--- src/rtl/sync_fifo_ctl.sv ---
// sync_fifo_ctl: single-clock FIFO with almost-full threshold, selectable registered/FWFT read, flush and sticky errors
module sync_fifo_ctl #(
  parameter int DATA_W = 74,
  parameter int ADDR_W = 4,
  parameter int FWFT   = 0
) (
  input  logic              clk,
  input  logic              srst,
  input  logic              flush,
  input  logic              clr_err,
  input  logic [ADDR_W:0]   k_lim,
  input  logic              wrreq,
  input  logic [DATA_W-1:0] wrdata,
  output logic              wrfull,
  output logic              almfull,
  input  logic              rdreq,
  output logic [DATA_W-1:0] rddata,
  output logic              rdempty,
  output logic [ADDR_W:0]   usedw,
  output logic              overflow,
  output logic              underflow
);
  localparam logic [ADDR_W:0] DEPTH = (ADDR_W+1)'(2**ADDR_W);
  logic [DATA_W-1:0] mem [2**ADDR_W];
  logic [DATA_W-1:0] rd_q;
  logic [ADDR_W-1:0] wr_ptr, rd_ptr;
  logic [ADDR_W:0]   nxt;
  logic              wr_ok, rd_ok, clr;
  always_comb begin
    clr   = srst | flush;
    wr_ok = wrreq & ~wrfull & ~clr;
    rd_ok = rdreq & ~rdempty & ~clr;
    nxt   = clr ? '0 : usedw + (ADDR_W+1)'(wr_ok) - (ADDR_W+1)'(rd_ok);
  end
  // flags come from the next count so they move in the same cycle as usedw
  always_ff @(posedge clk) begin
    usedw     <= nxt;
    wrfull    <= nxt == DEPTH;
    rdempty   <= nxt == '0;
    almfull   <= nxt >= k_lim;
    wr_ptr    <= clr ? '0 : wr_ptr + ADDR_W'(wr_ok);
    rd_ptr    <= clr ? '0 : rd_ptr + ADDR_W'(rd_ok);
    overflow  <= srst ? 1'b0 : (wrreq & wrfull & ~flush) | (overflow & ~clr_err);
    underflow <= srst ? 1'b0 : (rdreq & rdempty & ~flush) | (underflow & ~clr_err);
    rd_q      <= srst ? '0 : rd_ok ? mem[rd_ptr] : rd_q;
  end
  always_ff @(posedge clk)
    if (wr_ok) mem[wr_ptr] <= wrdata;
  assign rddata = (FWFT != 0) ? mem[rd_ptr] : rd_q;
endmodule

--- config.mk ---
export PLATFORM = ihp-sg13g2
export DESIGN_NAME = sync_fifo_ctl
export DESIGN_NICKNAME = d
export VERILOG_FILES = /design/src/rtl/sync_fifo_ctl.sv
export SDC_FILE = /design/constraint.sdc
export NUM_CORES = 1
export LEC_CHECK = 0
export BUFFER_PORTS_ARGS = -buffer_cell sg13g2_buf_2
export CORE_MARGIN = 24
export CORE_UTILIZATION = 65
export DETAILED_ROUTE_END_ITERATION = 6
export PLACE_DENSITY_LB_ADDON = 0.05
export SLEW_MARGIN = 15
export SYNTH_ARGS = -nofsm -noshare
export SYNTH_HDL_FRONTEND = slang
export SYNTH_SLANG_ARGS = --single-unit
--- constraint.sdc ---
create_clock -name clk -period 3.1 [get_ports clk]
set_input_delay 0.775 -clock clk [delete_from_list [all_inputs] [get_ports clk]]
set_output_delay 0.775 -clock clk [all_outputs]
set_load 0.1 [all_outputs]
After elaboration in Yosys (flattened, before gate mapping)
Memories as Yosys holds them, arrays and structs flattened. A register that Yosys moved wholly into a read port is not among the register bits. Index checks and enable logic that the tools add are counted.

Add/subtract/negate cells: 4. $lt $le $gt $ge: 1. Equality and inequality tests: 1. Mux-type cells: 3. Bitwise operators: 18. Reduce and logical (&&, ||, !) cells: 1.

Operators with widths (number): $and 1x1->1 (10); $add 4x1->4 (2); $add 5x1->5 (1); $eq 5x5->1 const B (1); $ge 5x5->1 (1); $logic_not 5->1 (1); $mux 5 (1); $not 1->1 (5); $sub 5x1->5 (1); $or 1x1->1 (3); $mux 1 (2).

Register bits after elaboration: 18. Bits in writable memories: 1184. Input bits: 85. Output and inout bits: 84. Word-level logic and storage cells: 37. Memories: 1.

Memory list: mem (words 16, bits a word 74, rd ports 1, clocked after memory_dff 1, wr ports 1, RTL line 24) `logic [DATA_W-1:0] mem [2**ADDR_W];`.

Depth between registers and ports, before layout
Depth after elaboration: 7. Gate-level depth with buffers: 11.

Worst setup path before layout
Ideal clock, no wire load.

Path kind: input to register. Start point: in srst. End point: mem mem[3][23]. Setup time: 122 ps. Data arrival time: 1774 ps. Required time: 2978 ps. Slack: 1204 ps. Stages on the path: 11. Buffers on the path: 6. Cell sequence: buf_8 -> or2_1 -> buf_4 -> nor2_2 -> nand3_1 -> buf_4 -> nor3_2 -> buf_4 -> buf_16 -> buf_16 -> mux2_1.

Longest elaborated chain between the ends: 5.

RTL lines: start: declaration (RTL line 8) `input logic srst,`; $or 1x1->1 (RTL line 30) `clr = srst | flush;`; $not 1->1 (RTL line 31) `wr_ok = wrreq & ~wrfull & ~clr;`; $and 1x1->1 (RTL line 31); $mux 1 (RTL line 48) `if (wr_ok) mem[wr_ptr] <= wrdata;`; $mux 1 (not written as such) (RTL line 48); end: declaration (RTL line 24).

Every way passes these cells.

Worst setup path after layout
Start point: in wrreq. End point: mem mem[9][24].

Longest elaborated chain between the ends: 4.

RTL lines: start: declaration (RTL line 12) `input logic wrreq,`; $and 1x1->1 (2 in series) (RTL line 31); $mux 1 (RTL line 48); $mux 1 (not written as such) (RTL line 48).

Every way passes these cells.

==> run_results.csv <==
group,metric,value,unit
outcome,outcome,"finished, violations left",
outcome,violations,"fanout limit",
run,drv_cap,0,
global_routing,grt_max_degree,17,
place,dp.cells,5184,
routing,first_iter_violations,1356,
cts,cts_tree,"done",
synthesis,synth_cell_types,36,
pwr,switching_share,15.0,%
min_path,hold_path_depth,2,
place,hpwlAfterDp,134,mm
sta,grt_setup_unrepaired,"no",
cts,ctsLongestPathBuffers,4,
global_routing,antenna_found_initial,0,
setup_path,worstPathRequired,3390,ps
pwr,intPower,33700,uW
cts,numCtsBuffers,209,
cts,post_cts_resize_count,0,
synthesis,yosys_warnings,1,
pwr,peakVddDrop,0.00742,V
sta,finalCritPeriodShare,75.4,%
finish,instances_no_fill,5394,
pwr,power.sequential.fraction,58.6,%
pwr,p_leak,3.22,uW
routing,wl_per_cell,33.8,um
setup_path,critical_path.cell_chain,"buf_2 -> nand2b_1 -> nor2_2 -> nand3b_1 -> nor2_2 -> buf_2 -> buf_2 -> mux2_1",
global_routing,grt_overflow,0,
sta,finalSetupTns,0,ps
routing,via_count,31800,
global_routing,grt_pass1_wl,275,mm
routing,avgViaCountPerCell,5.89,
cts,post-cts-setup-buffer-count,0,
setup_path,startpoint_type,"input port",
setup_path,critPathKind,"in2reg",
setup_path,slowest_delay,410,ps
synthesis,avgSynthCellArea,29.7,um^2
routing,drc,0,
setup_path,path_max_fanout,8,
routing,totalWireLength,182,mm
sta,finalCriticalPeriod,2340,ps
setup_path,critPathCaptureType,"flip-flop",
setup_path,cp_data_arrival_time,2630,ps
sta,setup_slack,763,ps
floorplanning,dieArea,206000,um^2
finish,syn_to_final_growth,17.9,%
place,port_buffers,168,
pwr,power_frac_clock,37.1,%
setup_path,r2r_start,"wrfull",
cts,ctsHoldBuffers,0,
pwr,power_frac_comb,4.3,%
synthesis,synthCells,3597,
global_routing,grt_use_total,11.2,%
cts,cts.clk_slew.worst_paths,20,ps
setup_path,ff2ff_path_depth,7,
sta,slew_headroom,72.6,%
min_path,min_to,"rddata[61]",
min_path,hold_start,"rddata[61]",
sta,hold_viol,0,
cts,cts_max_level,5,
floorplanning,start_util,65.8,%
finish,n_antenna_cell,0,
sta,drv_fanout,1,
floorplanning,ioPinCount,169,
finish,n_fill_cell,5695,
cts,cts_root_buffer,"buf_16",
sta,setup_viol,0,
synthesis,ys_top_cells_by_area,"dfrbpq_1 (58%), mux2_1 (20%), mux4_1 (13%)",
pwr,power_density,314,nW/um^2
synthesis,syn-cell-area,107000,um^2
sta,drv_slew,0,
floorplanning,core,163000,um^2
sta,skew,9.21,ps
global_routing,grt_pass1_vias,35700,
synthesis,synth_area_leader_cell,"dfrbpq_1",
place,gp_routability_congestion,0.478,
pwr,p_switching,5930,uW
synthesis,synth-seq-cells,1276,
floorplanning,fp.dieH,454,um
setup_path,critical-path-slowest-cell,"nor2_2",
synthesis,yosysSeqAreaShare,58.5,%
floorplanning,row_count,106,
place,pre_cts_slack,385,ps
floorplanning,die_w,454,um
setup_path,cpMostUsedCell,"buf_2",
routing,firstDrtPassIters,4,
setup_path,regToRegSetupSlack,930,ps
sta,max_slew.worst_pin.slew,688,ps
finish,drive_gt1_share,9.86,%
setup_path,r2r-end,"mem[9][24]",
synthesis,synth_top_cell_area_share,58.5,%
routing,postRouteAntennaNets,0,
floorplanning,nWellTaps,0,
cts,clock-sinks,1276,
min_path,hold_path.class,"reg2reg",
finish,layout_common_cells,"dfrbpq_1 (1,276), tiehi (1,276), mux2_1 (1,187)",
sta,timing.fmax,0.428,GHz
cts,worstSkewPairLatency,410,ps
finish,nets,5480,
==> worst max-delay path by stage <==
stage | startpoint | end | slack, ps | cells past startpoint
final | wrreq | mem[9][24] | 760 | 8
after global routing | wrreq | mem[9][24] | 710 | 8
after CTS | wrreq | mem[9][24] | 860 | 8
after detailed placement | wrreq | mem[9][21] | 390 | 8
after global placement | wrreq | mem[9][20] | 410 | 8
after floorplan | srst | mem[3][23] | 1200 | 11
==> cells in the mapped netlist (all sizes together) <==
library cell	number
buf	423
nor2	30
inv	6
a21oi	6
and3	1
and4	1
xor2	6
mux2	1187
nand4	5
nor2b	2
nand2b	80
nand2	87
or4	2
nand3	7
xnor2	5
nand3b	10
dfrbpq	1276
nor3	5
tiehi	1
a22oi	1
o21ai	76
and2	3
a221oi	1
mux4	370
or2	1
or3	2
nor4	3
==> routing by layer <==
metal | up-vias | global-route usage [%] | routed length (um)
Metal5 | - | 0 | 28
Metal4 | 3 | 0.0940 | 1300
Metal3 | 190 | 18.4 | 81400
Metal2 | 14600 | 27.3 | 99700
Metal1 | 16900 | - | -
==> area by class of cell <==
class / count / area, um^2 / share of cell area, %
tie cells: 1276 / 9260 / 7.34
clock inverters: 1 / 10.9 / 0.00863
flip-flops and latches: 1276 / 62500 / 49.6
multi-input cells: 1891 / 38700 / 30.7
inverters: 6 / 32.7 / 0.0259
clock buffers: 209 / 9480 / 7.52
repair buffers: 735 / 6140 / 4.86
==> critical path: cells and delay by family <==
family / cells / cell delay [ps]
simple gates: 4 / 1070
buf+inv: 3 / 570
mux: 1 / 200
==> stage by stage <==
step                      utilization, %  total power, uW  area (um^2)  hold WS, ps
after floorplan                        -            24600       116000          299
after global placement              71.8            25000       117000          288
after detailed placement            71.8            25100       117000          290
after CTS                           77.6            39700       126000          298
after global routing                77.6            40400       126000          311
final                               77.6            39600       126000          296
==> state kept, by name (all words and copies together) (netlist names) <==
signal / flops
wr_ptr: 4
rd_ptr: 4
almfull: 1
underflow: 1
mem: 1184
wrfull: 1
usedw: 5
rddata: 74
rdempty: 1
overflow: 1
==> power by group through the flow <==
stage               clock, uW  sequential (uW)  combinational (uW)
floorplan                   0            23500                1190
CTS                     14700            23200                1680
global placement            0            23400                1650
global route            15300            23300                1850
detailed placement          0            23400                1670
finish                  14700            23200                1700
==> logic make-up (layout without fill, tap and decap cells) <==
group	count (synthesis)	after routing	synth area share (%)
other	1	1276	0.00679
AOI/OAI and AO/OA	84	84	0.724
xor gates and xnor gates	11	11	0.149
and+or+nand+nor	239	239	2.00
DFF	1276	1276	58.5
buffers and inverters	429	951	5.35
muxes	1557	1557	33.3
(Power assumes the default switching activity.)
